[config.mk]
export PLATFORM = ihp-sg13g2
export DESIGN_NAME = cdc_rx_scheduler
export DESIGN_NICKNAME = d
export VERILOG_FILES = /design/src/rtl/cdc_rx_scheduler.sv
export SDC_FILE = /design/constraint.sdc
export NUM_CORES = 1
export LEC_CHECK = 0
export BUFFER_PORTS_ARGS = -buffer_cell sg13g2_buf_2
export CAP_MARGIN = 20
export CORE_AREA = 25 25 88 91
export DETAILED_ROUTE_END_ITERATION = 12
export DIE_AREA = 0 0 113 116
export MAX_ROUTING_LAYER = Metal4
export PLACE_DENSITY = 0.8
export SLEW_MARGIN = 30
export SYNTH_ARGS = -nofsm -noshare
export SYNTH_HDL_FRONTEND = slang
export SYNTH_SLANG_ARGS = --single-unit
[constraint.sdc]
create_clock -name clk_b -period 0.85 [get_ports clk_b]
set_input_delay 0.085 -clock clk_b [delete_from_list [all_inputs] [get_ports clk_b]]
set_output_delay 0.085 -clock clk_b [all_outputs]
set_load 0.005 [all_outputs]
[src/rtl/cdc_rx_scheduler.sv]
// cdc_rx_scheduler: round-robin capture of toggle-handshake CDC channels onto a valid/ready stream.
// Define CDC_RX_STABLE_CHK_EN to add settle-window data stability checking and the sticky err flag.
module cdc_rx_scheduler #(
  parameter int  NUM_CH = 4,
  parameter int  DATA_W = 4,
  parameter int  SETTLE = 2,
  localparam int CH_W   = (NUM_CH > 1) ? $clog2(NUM_CH) : 1
) (
  input  logic                     clk_b,
  input  logic                     rst_b,
  input  logic [NUM_CH-1:0]        req_tgl_sync,
  input  logic [NUM_CH*DATA_W-1:0] data_sync,
  output logic [NUM_CH-1:0]        ack_tgl,
  output logic                     out_valid,
  input  logic                     out_ready,
  output logic [DATA_W-1:0]        out_data,
  output logic [CH_W-1:0]          out_ch,
  output logic                     err
);

  localparam int CNT_W = (SETTLE > 1) ? $clog2(SETTLE) : 1;
  localparam int IDX_W = CH_W + 1;

  localparam logic [CNT_W-1:0] CNT_LAST = CNT_W'(SETTLE - 1);
  localparam logic [CH_W-1:0]  CH_LAST  = CH_W'(NUM_CH - 1);
  localparam logic [IDX_W-1:0] IDX_N    = IDX_W'(NUM_CH);

  typedef enum logic [1:0] {
    S_IDLE,
    S_SETTLE,
    S_VALID
  } state_t;

  state_t            state_q, state_d;
  logic [CNT_W-1:0]  cnt_q, cnt_d;
  logic [CH_W-1:0]   ptr_q, ptr_d;
  logic [CH_W-1:0]   gnt_q, gnt_d;
  logic [NUM_CH-1:0] ack_q, ack_d;
  logic [DATA_W-1:0] data_q, data_d;
  logic [CH_W-1:0]   ch_q, ch_d;

  logic [NUM_CH-1:0] pending;
  logic [IDX_W-1:0]  idx;
  logic [CH_W-1:0]   sel;
  logic              sel_any;
  logic [DATA_W-1:0] gnt_data;
  logic              unstable;

  assign pending  = req_tgl_sync ^ ack_q;
  assign gnt_data = data_sync[gnt_q*DATA_W +: DATA_W];

  // Walk from the highest offset down so the nearest pending channel after ptr wins.
  always_comb begin
    sel     = ptr_q;
    sel_any = 1'b0;
    idx     = '0;
    for (int i = NUM_CH - 1; i >= 0; i--) begin
      idx = IDX_W'(ptr_q) + IDX_W'(i);
      if (idx >= IDX_N) begin
        idx = idx - IDX_N;
      end
      if (pending[idx[CH_W-1:0]]) begin
        sel     = idx[CH_W-1:0];
        sel_any = 1'b1;
      end
    end
  end

`ifdef CDC_RX_STABLE_CHK_EN
  logic [DATA_W-1:0] prev_q, prev_d;
  logic              err_q, err_d;
  logic [DATA_W-1:0] sel_data;

  assign sel_data = data_sync[sel*DATA_W +: DATA_W];
  assign unstable = (state_q == S_SETTLE)
                 && (gnt_data != prev_q);

  always_comb begin
    prev_d = prev_q;
    err_d  = err_q;
    unique case (state_q)
      S_IDLE: begin
        if (sel_any) begin
          prev_d = sel_data;
        end
      end
      S_SETTLE: begin
        prev_d = gnt_data;
        if (unstable) begin
          err_d = 1'b1;
        end
      end
      S_VALID: begin
        if (!pending[gnt_q]) begin
          err_d = 1'b1;
        end
      end
      default: begin
        prev_d = prev_q;
      end
    endcase
  end

  always_ff @(posedge clk_b or negedge rst_b) begin
    if (!rst_b) begin
      prev_q <= '0;
      err_q  <= 1'b0;
    end else begin
      prev_q <= prev_d;
      err_q  <= err_d;
    end
  end

  assign err = err_q;
`else
  assign unstable = 1'b0;
  assign err      = 1'b0;
`endif

  always_comb begin
    state_d = state_q;
    cnt_d   = cnt_q;
    ptr_d   = ptr_q;
    gnt_d   = gnt_q;
    ack_d   = ack_q;
    data_d  = data_q;
    ch_d    = ch_q;
    unique case (state_q)
      S_IDLE: begin
        if (sel_any) begin
          gnt_d   = sel;
          cnt_d   = '0;
          state_d = S_SETTLE;
        end
      end
      S_SETTLE: begin
        if (unstable) begin
          cnt_d = '0;
        end else if (cnt_q == CNT_LAST) begin
          data_d  = gnt_data;
          ch_d    = gnt_q;
          state_d = S_VALID;
        end else begin
          cnt_d = cnt_q + CNT_W'(1);
        end
      end
      S_VALID: begin
        if (out_ready) begin
          ack_d[gnt_q] = ~ack_q[gnt_q];
          ptr_d = (gnt_q == CH_LAST) ? '0
                : gnt_q + CH_W'(1);
          state_d = S_IDLE;
        end
      end
      default: begin
        state_d = S_IDLE;
      end
    endcase
  end

  always_ff @(posedge clk_b or negedge rst_b) begin
    if (!rst_b) begin
      state_q <= S_IDLE;
      cnt_q   <= '0;
      ptr_q   <= '0;
      gnt_q   <= '0;
      ack_q   <= '0;
      data_q  <= '0;
      ch_q    <= '0;
    end else begin
      state_q <= state_d;
      cnt_q   <= cnt_d;
      ptr_q   <= ptr_d;
      gnt_q   <= gnt_d;
      ack_q   <= ack_d;
      data_q  <= data_d;
      ch_q    <= ch_d;
    end
  end

  assign ack_tgl   = ack_q;
  assign out_valid = (state_q == S_VALID);
  assign out_data  = data_q;
  assign out_ch    = ch_q;

endmodule

* Yosys cells after proc, flatten, opt, wreduce, memory -nomap -nowiden *
Cells that the tools add are included.
W data, S select, Z words.

storage, ports and cells
  output and inout port bits = 12
  word-level logic and storage cells = 76
  register bits after elaboration = 17

cells by class
  multiplexer cells = 33
  order comparisons = 10
  reductions and logical operators = 8
  add/sub/neg operators = 9
  eq/ne operators = 6
  bitwise operators = 2
  shift-type cells = 1

operators by type and width
  cell                   count
  $mux W2                12
  $shiftx A16 B5 Y4      1
  $lt A2 B3 Y1 const B   5
  $mux W1                12
  $bmux W1 S2            5
  $ge A3 B3 Y1 const B   3
  $reduce_and A2 Y1      4
  $sub A2 B1 Y2 const B  4
  $add A2 B2 Y3 const B  2
  $pmux W2 S3            1
  $bwmux W4              1
  $eq A2 B2 Y1 const B   2
  $ne A2 B2 Y1 const B   2
  $xor A4 B4 Y4          1
  $add A2 B1 Y3 const B  1
  $ge A2 B3 Y1 const B   1
  $reduce_and A3 Y1      1
  $add A2 B1 Y2 const B  1
  $demux W1 S2           1
  $eq A2 B1 Y1 const B   1
  $ge A2 B1 Y1 const B   1
  $logic_not A2 Y1       1
  $ne A2 B1 Y1 const B   1
  $pmux W1 S2            1
  4 further kinds        4

* Logic depth before layout (Yosys ltp) *
Gate-level depths: netlist (run 1).

  word-level depth = 11
  depth in mapped cells = 5
  gate-level depth less buffers = 5

* Worst setup path before layout (run 1) *
No wires, ideal clock.

  kind = reg-to-reg
  start = register ack_q[0] (netlist: ack_tgl[0])
  end = register gnt_q[1]
  path slack = -0.045 ns
  path buffers = 0
  data required time = 0.731 ns
  arrival time = 0.776 ns
  setup time = 0.119 ns
  stages on the path, launching flop included = 6
  cells stage by stage = dfrbpq_1 > xnor2_1 > nand2_2 > o21ai_1 > nor3_1 > a21o_1

between the ends
  longest elaborated chain between the ends = 8

ends and longest elaborated chain
  what                                line  text
  start, declared                     38    logic [NUM_CH-1:0] ack_q, ack_d;
  start signal, assigned              175   ack_q <= ack_d;
  $xor A4 B4 Y4 *                     49    assign pending = req_tgl_sync ^ ack_q;
  $bmux W1 S2                         62    if (pending[idx[CH_W-1:0]]) begin
  $mux W1 (implied by the code)       62
  $mux W1 (4 in a row)                62
  $reduce_and A2 Y1 (no source line)  --
  end signal, assigned                174   gnt_q <= gnt_d;
  end, declared                       37    logic [CH_W-1:0] gnt_q, gnt_d;

Mark *: on every way between the ends. The rest lies on a longest branch, timed or not. The select of a mux whose other input is x is not followed.
A chain may end at the register's enable or synchronous reset.

* Worst setup path after layout (run 1) *
Ends and elaborated chain as after synthesis.

==> summary.md, run 1 <==
| Metric | Value |
|---|---|
| Share of the synthesized area in the top cell type | `50.9%` |
| DRC viols | `0` |
| Synth Net Count | `106` |
| P&R area growth vs syn | `37.5%` |
| Run status | `finished, violations left` |
| Antenna violations before repair | `0` |
| Chip width | `113 um` |
| GRT Residual Overflow | `0` |
| First-pass GRT wire length | `5.93 mm` |
| Tightest Hold Check Type | `input port to flip-flop` |
| Total CTS buffers | `5` |
| Synth Area per Inst | `19.7 um2` |
| Gpl congestion | `0.657` |
| CP required | `0.93 ns` |
| Initial Util | `40.8%` |
| Startpoint Class | `flip-flop` |
| Via density | `5.44` |
| Placed Instance Area | `2040 um2` |
| Drt pass-1 iters | `4` |
| Total track usage | `5.89%` |
| Max-fanout violation count | `0` |
| YS warnings | `1` |
| Root buffer cell | `buf_2` |
| Post-layout nets | `168` |
| Number of global-route vias before repair | `836` |
| Arrival @ worst endpoint | `1.05 ns` |
| Setup TNS | `-0.297 ns` |
| Post-synth cell types | `22` |
| Clock latency on the worst-skew pair | `0.19 ns` |
| Register area share after synthesis | `50.9%` |
| Final wirelength | `3.83 mm` |
| Mapped cell area | `1640 um2` |
| # diodes | `0` |
| Top post-synthesis cells by area | `dfrbpq_1 51%, mux4_1 9.3%, mux2_1 5.5%, o21ai_1 5.5%, xnor2_1 5.3%` |
| Core Area | `4010 um2` |
| Final min period | `0.965 ns` |
| Cell taking the most area after synthesis | `dfrbpq_1` |
| FMAX | `1040 MHz` |
| CP Class | `flip-flop to flip-flop` |
| Yosys reg bits | `17` |
| Wire per inst | `26.3 um` |
| Post-route worst setup slack | `-0.115 ns` |
| DP HPWL | `3.09 mm` |
| CTS tree | `done` |
| Max cap viols | `0` |
| Cell area after layout | `2250 um2` |
| Largest fanout on the critical path | `4` |
| H-tree Lvls | `2` |
| P per Cell Area | `1600 nW/um2` |
| CTS Sinks | `17` |
| Tapcell Cnt | `0` |
| Clock Path Buffers | `2` |
| Worst slew pin tran | `0.196 ns` |
| Final Cycle Share | `114%` |
| I/O Buffers | `33` |
| Slew Limit Fails | `0` |
| RSZ-0062 raised after global routing | `yes` |
| Metal2 Use GR | `12.3%` |
| Row cnt | `17` |
| Slew HR | `92.2%` |
| Post-Synthesis Cells | `83` |
| Fin. Hold Viols | `0` |
| Final clock skew | `0.00371 ns` |
| Largest net degree at the start of global routing | `9` |
| GR peak layer | `Metal2` |
| Metal4 Use GR | `0.176%` |
| Setup violators final | `4` |
| DRT iter0 DRCs | `36` |
| Failing checks | `negative setup slack` |
| Peak supply drop | `0.00964 V` |
| Die height | `116 um` |
| Clock transition at path regs | `0.06 ns` |
| Lkg Pwr | `126 nW` |
| IO Count | `35` |
| Full die area | `13100 um2` |
| GR Util Metal3 | `5.29%` |
| Setup WS pre-CTS | `-0.0781 ns` |
| Post-DRT Antenna Nets | `0` |
| Crit path capture type | `flip-flop` |
| Share of cells above drive strength 1 | `41.8%` |
| Via Count | `794` |
layout make-up:
cell class	instances	area, um2
fill	209	1760
sequential	17	842
multi-input combinational	59	809
timing repair buffer	59	519
clock buffer	5	45.4
clock inverter	3	16.3
inverter	2	10.9
tie	1	7.26
stage by stage:
| stage | power [mW] | std cells | util [%] | hold WS, ns |
|---|---|---|---|---|
| after floorplan | 2.59 | 83 | - | 0.166 |
| after global placement | 3.05 | 129 | 51.0 | 0.252 |
| after detailed placement | 3.11 | 129 | 51.0 | 0.266 |
| after CTS | 3.47 | 142 | 53.8 | 0.0604 |
| after global routing | 3.84 | 146 | 56.1 | 0.0515 |
| final | 3.61 | 146 | 56.1 | 0.0640 |
kinds of logic (layout without fill, tap and decap cells):
family                 Yosys count  count (layout)  synth area share, %
other                            1               1                0.443
AO/OA/AOI/OAI                   12              12                 7.10
buffers and inverters            6              69                 2.55
AND/OR/NAND/NOR                 28              28                 15.3
XOR/XNOR                        10              10                 8.87
multiplexers                     9               9                 14.9
flip-flops                      17              17                 50.9
metal layers:
metal / part of all wire (%) / routed length, um / vias to the layer above
Metal1: - / - / 429
Metal2: 63 / 2410 / 351
Metal3: 34 / 1320 / 14
Metal4: 2.7 / 104 / 0
Metal5: 0 / 0 / -
timing repair:
action	4_1_cts	5_1_grt
setup endpoints to repair	6	12
setup buffers	6	4
resized for setup	4	13
hold buffers	0	0
pin swaps	11	5
hold endpoints to repair	0	0
state kept, by name (all words and copies together) (netlist names):
signal,count
out_ch,2
ptr_q,2
out_data,4
state_q,2
ack_tgl,4
gnt_q,2
cnt_q,1
report_power, final:
part	internal (mW)	switching, mW
Clock	0.127	0.186
Sequential	1.61	0.204
Combinational	0.855	0.618
Yosys cell counts:
| cell type | count |
|---|---|
| a21o_1 | 2 |
| and3_1 | 1 |
| buf_1 | 3 |
| buf_2 | 1 |
| dfrbpq_1 | 17 |
| inv_1 | 2 |
| mux2_1 | 5 |
| mux4_1 | 4 |
| nand2_1 | 5 |
| nand2_2 | 2 |
| nand2b_1 | 2 |
| nand3b_1 | 1 |
| nand4_1 | 1 |
| nor2_1 | 8 |
| nor2b_1 | 2 |
| nor3_1 | 4 |
| nor4_1 | 1 |
| o21ai_1 | 10 |
| or4_1 | 1 |
| tielo | 1 |
| xnor2_1 | 6 |
| xor2_1 | 4 |
worst paths after layout:
check	slack, ns	depth (start not counted)	end	startpoint
worst max-delay path	-0.12	6	gnt_q[1]	ack_tgl[0]
worst min-delay path	0.06	2	state_q[1]	out_ready
worst max register to register	-0.12	6	gnt_q[1]	ack_tgl[0]
worst min register to register	0.30	2	out_ch[0]	out_ch[0]
max in group asynchronous	0.49	2	ack_tgl[2]	rst_b
min in group asynchronous	0.12	1	out_data[1]	rst_b
cell usage in the layout (no fill, tap or decap), drive strengths merged:
| cell type | Yosys | routed |
|---|---|---|
| nand2 | 7 | 7 |
| inv | 2 | 5 |
| nand2b | 2 | 2 |
| buf | 4 | 64 |
| mux4 | 4 | 4 |
| nor3 | 4 | 4 |
| mux2 | 5 | 5 |
| a21o | 2 | 2 |
| nor2b | 2 | 2 |
| nor2 | 8 | 8 |
| nand3b | 1 | 1 |
| nand4 | 1 | 1 |
| o21ai | 10 | 10 |
| and3 | 1 | 1 |
| tielo | 1 | 1 |
| xor2 | 4 | 4 |
| xnor2 | 6 | 6 |
| nor4 | 1 | 1 |
| or4 | 1 | 1 |
| dfrbpq | 17 | 17 |
critical path, stage by stage (launching register included):
cell,delay [ns]
dfrbpq_2,0.20
xnor2_1,0.18
nand2_2,0.09
o21ai_1,0.13
buf_1,0.12
nor3_2,0.04
a21o_1,0.10
Power figures use the tool's default switching activity.
==> run 2, diff against run 1 <==
--- a/config.mk
+++ b/config.mk
@@ -7,11 +7,13 @@
 export LEC_CHECK = 0
 export BUFFER_PORTS_ARGS = -buffer_cell sg13g2_buf_2
 export CAP_MARGIN = 20
-export CORE_AREA = 25 25 88 91
+export CELL_PAD_IN_SITES_DETAIL_PLACEMENT = 1
+export CELL_PAD_IN_SITES_GLOBAL_PLACEMENT = 1
+export CORE_MARGIN = 25
+export CORE_UTILIZATION = 36
 export DETAILED_ROUTE_END_ITERATION = 12
-export DIE_AREA = 0 0 113 116
 export MAX_ROUTING_LAYER = Metal4
-export PLACE_DENSITY = 0.8
+export PLACE_DENSITY = 0.85
 export SLEW_MARGIN = 30
 export SYNTH_ARGS = -nofsm -noshare
 export SYNTH_HDL_FRONTEND = slang
==> run 2 against run 1 <==
The run still ends with negative setup slack unresolved; power up 4.0%; clock skew increased by 0.0077 ns; combinational power rose by 9.5%; maximum frequency down 1.5%; sequential share of layout area decreased by 0.67 points; routed wire length grew 19%; global-route usage increased by 0.29 points; clock-buffer cell count stayed put; critical endpoint unchanged; largest cell class unchanged; highest routed layer unchanged.
==> summary.md, run 2 (same netlist as run 1, synthesis figures left out) <==
| Metric | Value |
|---|---|
| Most frequent cells in the layout | `45 x buf_2, 24 x buf_1, 10 x o21ai_1, 10 x dfrbpq_1, 7 x dfrbpq_2` |
| DRT iter0 DRCs | `69` |
| Critical Path Sink | `gnt_q[1]` |
| Hold Path Origin | `out_ready` |
| Slew Limit Fails | `0` |
| Via density | `5.78` |
| Core Util, Final | `53.7%` |
| Run status | `finished, violations left` |
| Worst slew pin tran | `0.187 ns` |
| Total CTS buffers | `5` |
| P per Cell Area | `1630 nW/um2` |
| # diodes | `0` |
| Final Cycle Share | `115%` |
| Tightest Hold Check Type | `input port to flip-flop` |
| Antenna violations before repair | `0` |
| Final clock skew | `0.0114 ns` |
| CP max stage delay | `0.21 ns` |
| Full die area | `13800 um2` |
| Fin. Hold Viols | `0` |
| Drt pass-1 iters | `4` |
| Clock Path Buffers | `2` |
| Failing checks | `negative setup slack` |
| Number of global-route vias before repair | `948` |
| Share of cells above drive strength 1 | `42.5%` |
| Fill count | `297` |
| Worst r2r dst | `gnt_q[1]` |
| Arrival @ worst endpoint | `1.05 ns` |
| Metal3 routed WL | `1.92 mm` |
| Setup violators final | `4` |
| Final min period | `0.979 ns` |
| Peak supply drop | `0.0123 V` |
| Reg-to-Reg Start | `ack_tgl[1]` |
| Post-layout nets | `175` |
| I/O Buffers | `33` |
| Total track usage | `6.17%` |
| Wire per inst | `29.8 um` |
| Tapcell Cnt | `0` |
| FF-to-FF path depth | `6` |
| Metal2 Wirelength | `2.47 mm` |
| Gpl congestion | `0.672` |
| Metal4 WL | `164 um` |
| Origin of the worst setup path | `ack_tgl[1]` |
| CTS Sinks | `17` |
| # hold bufs at CTS | `0` |
| Worst-path cell chain | `xnor2_1 > buf_1 > and3_1 > nor4_1 > nor3_2 > a21o_1` |
| Chip width | `117 um` |
| Row cnt | `17` |
| Post-DRT Antenna Nets | `0` |
| Core Area | `4290 um2` |
| Flop2flop setup slack | `-0.13 ns` |
| Lkg Pwr | `121 nW` |
| FF/Latch Area | `846 um2` |
| Crit path capture type | `flip-flop` |
| CP max stage cell | `dfrbpq_2` |
| GRT Residual Overflow | `0` |
| P&R area growth vs syn | `40.6%` |
| CP Class | `flip-flop to flip-flop` |
| Largest fanout on the critical path | `3` |
| Via Count | `885` |
| Clock latency on the worst-skew pair | `0.19 ns` |
| RSZ-0062 raised after global routing | `yes` |
| Max-fanout violation count | `0` |
| DRC viols | `0` |
| IO Count | `35` |
| Root buffer cell | `buf_2` |
| Multi-input combinational cell area | `800 um2` |
| Slew HR | `92.5%` |
| First-pass GRT wire length | `6.75 mm` |
| Largest net degree at the start of global routing | `9` |
| Final Hold Slack | `0.0650 ns` |
| DP HPWL | `3.42 mm` |
| Post-route worst setup slack | `-0.129 ns` |
| CTS tree | `done` |
| Clock transition at path regs | `0.06 ns` |
| H-tree Lvls | `2` |
| Die height | `117 um` |
| Max cap viols | `0` |
| Most common cell after layout, fill and taps aside | `buf_2` |
| Startpoint Class | `flip-flop` |
| CP required | `0.92 ns` |
| Final wirelength | `4.56 mm` |
| Initial Util | `38.2%` |
| FMAX | `1020 MHz` |
run 2: cell count changes in the layout (fill, tap and decap cells not counted), sizes merged:
| cell | previous run | this run |
|---|---|---|
| buf | 64 | 71 |
run 2: worst min-delay path by stage:
stage | depth (start not counted) | to | slack [ns]
2_1_floorplan | 1 | state_q[1] | 0.17
5_1_grt | 2 | state_q[1] | 0.05
4_1_cts | 2 | state_q[1] | 0.05
3_5_place_dp | 2 | state_q[1] | 0.26
6_report | 2 | state_q[1] | 0.06
3_3_place_gp | 2 | state_q[1] | 0.25
run 2: metal layers:
| layer | global-route usage (%) | share of wire [%] |
|---|---|---|
| Metal5 | - | 0 |
| Metal4 | 0 | 3.6 |
| Metal3 | 7.07 | 42 |
| Metal2 | 11.2 | 54 |
run 2: metrics by stage:
| stage | instances | setup WS, ns | setup TNS, ns | power [mW] | area (um2) |
|---|---|---|---|---|---|
| finish | 153 | -0.129 | -0.431 | 3.75 | 2300 |
| global route | 153 | -0.220 | -0.893 | 4.00 | 2300 |
| CTS | 147 | -0.0898 | -0.248 | 3.53 | 2190 |
| detailed placement | 132 | -0.0993 | -0.279 | 3.15 | 2060 |
| global placement | 132 | -0.0275 | -0.0526 | 3.07 | 2060 |
| floorplan | 83 | -0.0267 | -0.0267 | 2.59 | 1640 |
run 2: power breakdown:
group	switching, mW	total, mW	internal [mW]
clock network	0.187	0.314	0.128
logic	0.717	1.61	0.896
registers	0.204	1.82	1.62
total	1.11	3.75	2.64
run 2: critical path, delay by kind of cell, from the launching register on:
kind | cells | cell delay, ns
compound gates | 1 | 0.11
xor+xnor | 1 | 0.14
buf+inv | 1 | 0.10
flops | 1 | 0.21
simple gates | 3 | 0.30
run 2: layout make-up:
class | count | share of cell area [%]
clock inverter | 3 | 0.710
inverter | 2 | 0.473
multi-input combinational | 59 | 34.8
timing repair buffer | 66 | 25.0
sequential | 17 | 36.8
tie | 1 | 0.315
clock buffer | 5 | 1.97
run 2: repair_timing:
action / 4_1_cts / 5_1_grt
pin swaps: 6 / 10
setup endpoints to repair: 8 / 14
setup buffers: 7 / 6
gates resized for setup: 5 / 14
==> run 3, diff against run 2 <==
--- a/config.mk
+++ b/config.mk
@@ -13,8 +13,7 @@
 export CORE_UTILIZATION = 36
 export DETAILED_ROUTE_END_ITERATION = 12
 export MAX_ROUTING_LAYER = Metal4
-export PLACE_DENSITY = 0.85
-export SLEW_MARGIN = 30
+export PLACE_DENSITY_LB_ADDON = 0.1
 export SYNTH_ARGS = -nofsm -noshare
 export SYNTH_HDL_FRONTEND = slang
 export SYNTH_SLANG_ARGS = --single-unit
==> constraint.sdc (replaced) <==
create_clock -name clk_b -period 0.85 [get_ports clk_b]
set_input_delay 0.085 -clock clk_b [delete_from_list [all_inputs] [get_ports clk_b]]
set_output_delay 0.085 -clock clk_b [all_outputs]
set_load 0.01 [all_outputs]
==> run 3 against run 2 <==
The run still ends with negative setup slack unresolved; cell area increased by 0.39%; via count decreased by 10%; combinational power about the same; maximum frequency increased by 3.3%; cell count decreased by 1.3%; critical path type unchanged; critical path depth increased by 1; sequential power about the same; largest power group unchanged.
==> summary.md, run 3 (same netlist as run 1, synthesis figures left out) <==
| Metric | Value |
|---|---|
| CP required | `0.93 ns` |
| CP Class | `flip-flop to flip-flop` |
| Antenna violations before repair | `0` |
| Slew Limit Fails | `0` |
| Max-fanout violation count | `0` |
| CP max stage delay | `0.20 ns` |
| Tightest Hold Check Type | `input port to flip-flop` |
| I/O Buffers | `33` |
| Final clock skew | `0.00627 ns` |
| CTS tree | `done` |
| CTS Sinks | `17` |
| Top delay family on crit path | `buffers and inverters` |
| # hold bufs at CTS | `0` |
| Most common cell after layout, fill and taps aside | `buf_2` |
| Drt pass-1 iters | `4` |
| P&R area growth vs syn | `41.1%` |
| Final wirelength | `4.15 mm` |
| Failing checks | `negative setup slack` |
| Root buffer cell | `buf_2` |
| H-tree Lvls | `2` |
| Core Area | `4290 um2` |
| Max cap viols | `0` |
| Arrival @ worst endpoint | `1.03 ns` |
| Post-DRT Antenna Nets | `0` |
| Gpl congestion | `0.626` |
| CP max stage cell | `dfrbpq_1` |
| Row cnt | `17` |
| Most frequent cells in the layout | `44 x buf_2, 22 x buf_1, 11 x dfrbpq_1` |
| Post-layout nets | `173` |
| Total track usage | `6.11%` |
| Via Count | `795` |
| Clock transition at path regs | `0.06 ns` |
| Via density | `5.26` |
| First-pass GRT wire length | `6.36 mm` |
| Largest fanout on the critical path | `4` |
| Largest net degree at the start of global routing | `9` |
| Total CTS buffers | `5` |
| Peak supply drop | `0.00873 V` |
| Final Cycle Share | `112%` |
| Wire per inst | `27.5 um` |
| Initial Util | `38.2%` |
| Placed Instances | `134` |
| Final cell count without fillers | `151` |
| Run status | `finished, violations left` |
| Setup violators final | `4` |
| Fill count | `293` |
| Startpoint Class | `flip-flop` |
| P per Cell Area | `1620 nW/um2` |
| Crit path capture type | `flip-flop` |
| Final min period | `0.948 ns` |
| Tapcell Cnt | `0` |
| Slew HR | `92.3%` |
| Die height | `117 um` |
| DP HPWL | `3.31 mm` |
| Core Util, Final | `53.9%` |
| Setup TNS | `-0.329 ns` |
| DRT iter0 DRCs | `26` |
| Clock latency on the worst-skew pair | `0.20 ns` |
| RSZ-0062 raised after global routing | `yes` |
| # diodes | `0` |
| Clock Path Buffers | `2` |
| Full die area | `13800 um2` |
| Number of global-route vias before repair | `861` |
| Critical Path Most Common Cell | `buf_2` |
| Share of cells above drive strength 1 | `42.4%` |
| GRT Residual Overflow | `0` |
| Lkg Pwr | `122 nW` |
| DRC viols | `0` |
| Worst slew pin tran | `0.192 ns` |
| CP Buf/Inv Count | `2` |
| FMAX | `1050 MHz` |
| Post-route worst setup slack | `-0.0979 ns` |
| IO Count | `35` |
| Worst-path cell chain | `xnor2_1 > buf_2 > nand2_2 > o21ai_1 > buf_2 > nor3_2 > a21o_1` |
| Fin. Hold Viols | `0` |
| Chip width | `117 um` |
==> run 3: power by group <==
part | internal (mW) | switching [mW] | total, mW
clock | 0.128 | 0.197 | 0.325
sequential | 1.62 | 0.207 | 1.82
combinational | 0.908 | 0.692 | 1.60
==> run 3: worst paths after layout <==
| path | from | endpoint | slack (ns) | cells past startpoint |
|---|---|---|---|---|
| max | ack_tgl[2] | gnt_q[1] | -0.1 | 7 |
| min | out_ready | state_q[1] | 0.05 | 2 |
| max reg2reg | ack_tgl[2] | gnt_q[1] | -0.1 | 7 |
| min reg2reg | out_ch[0] | out_ch[0] | 0.31 | 2 |
| max in group asynchronous | rst_b | out_ch[1] | 0.51 | 2 |
| min in group asynchronous | rst_b | ptr_q[1] | 0.12 | 1 |
==> run 3: stage by stage <==
| step | power, mW | worst slack (ns) | instance area [um2] | hold WS [ns] |
|---|---|---|---|---|
| 5_1_grt | 4.01 | -0.185 | 2310 | 0.0253 |
| 3_5_place_dp | 3.21 | -0.112 | 2080 | 0.261 |
| 6_report | 3.75 | -0.0979 | 2310 | 0.0530 |
| 3_3_place_gp | 3.16 | -0.0377 | 2080 | 0.252 |
| 2_1_floorplan | 2.63 | -0.0538 | 1640 | 0.166 |
| 4_1_cts | 3.64 | -0.0796 | 2220 | 0.0405 |
==> run 3: layout make-up <==
cell class              instances  area [um2]  share of cell area [%]
flip-flops and latches         17         844                    36.5
multi-input cells              59         811                    35.1
repair buffers                 64         575                    24.9
clock buffers                   5        45.4                    1.96
clock inverters                 3        16.3                   0.707
inverters                       2        10.9                   0.471
tie cells                       1        7.26                   0.314
==> run 3: timing repair <==
item,4_1_cts,5_1_grt
setup buffers,9,2
resized for setup,4,15
endpoints found under the setup margin,6,14
pin swaps,8,9
==> run 3: routing by layer <==
metal / wire length, um / GRT usage (%) / part of all wire, % / vias up
Metal4: 28 / 0 / 0.68 / 0
Metal2: 2560 / 12.3 / 62 / 350
Metal1: - / - / - / 439
Metal3: 1560 / 6.04 / 38 / 6
Metal5: 0 / - / 0 / -
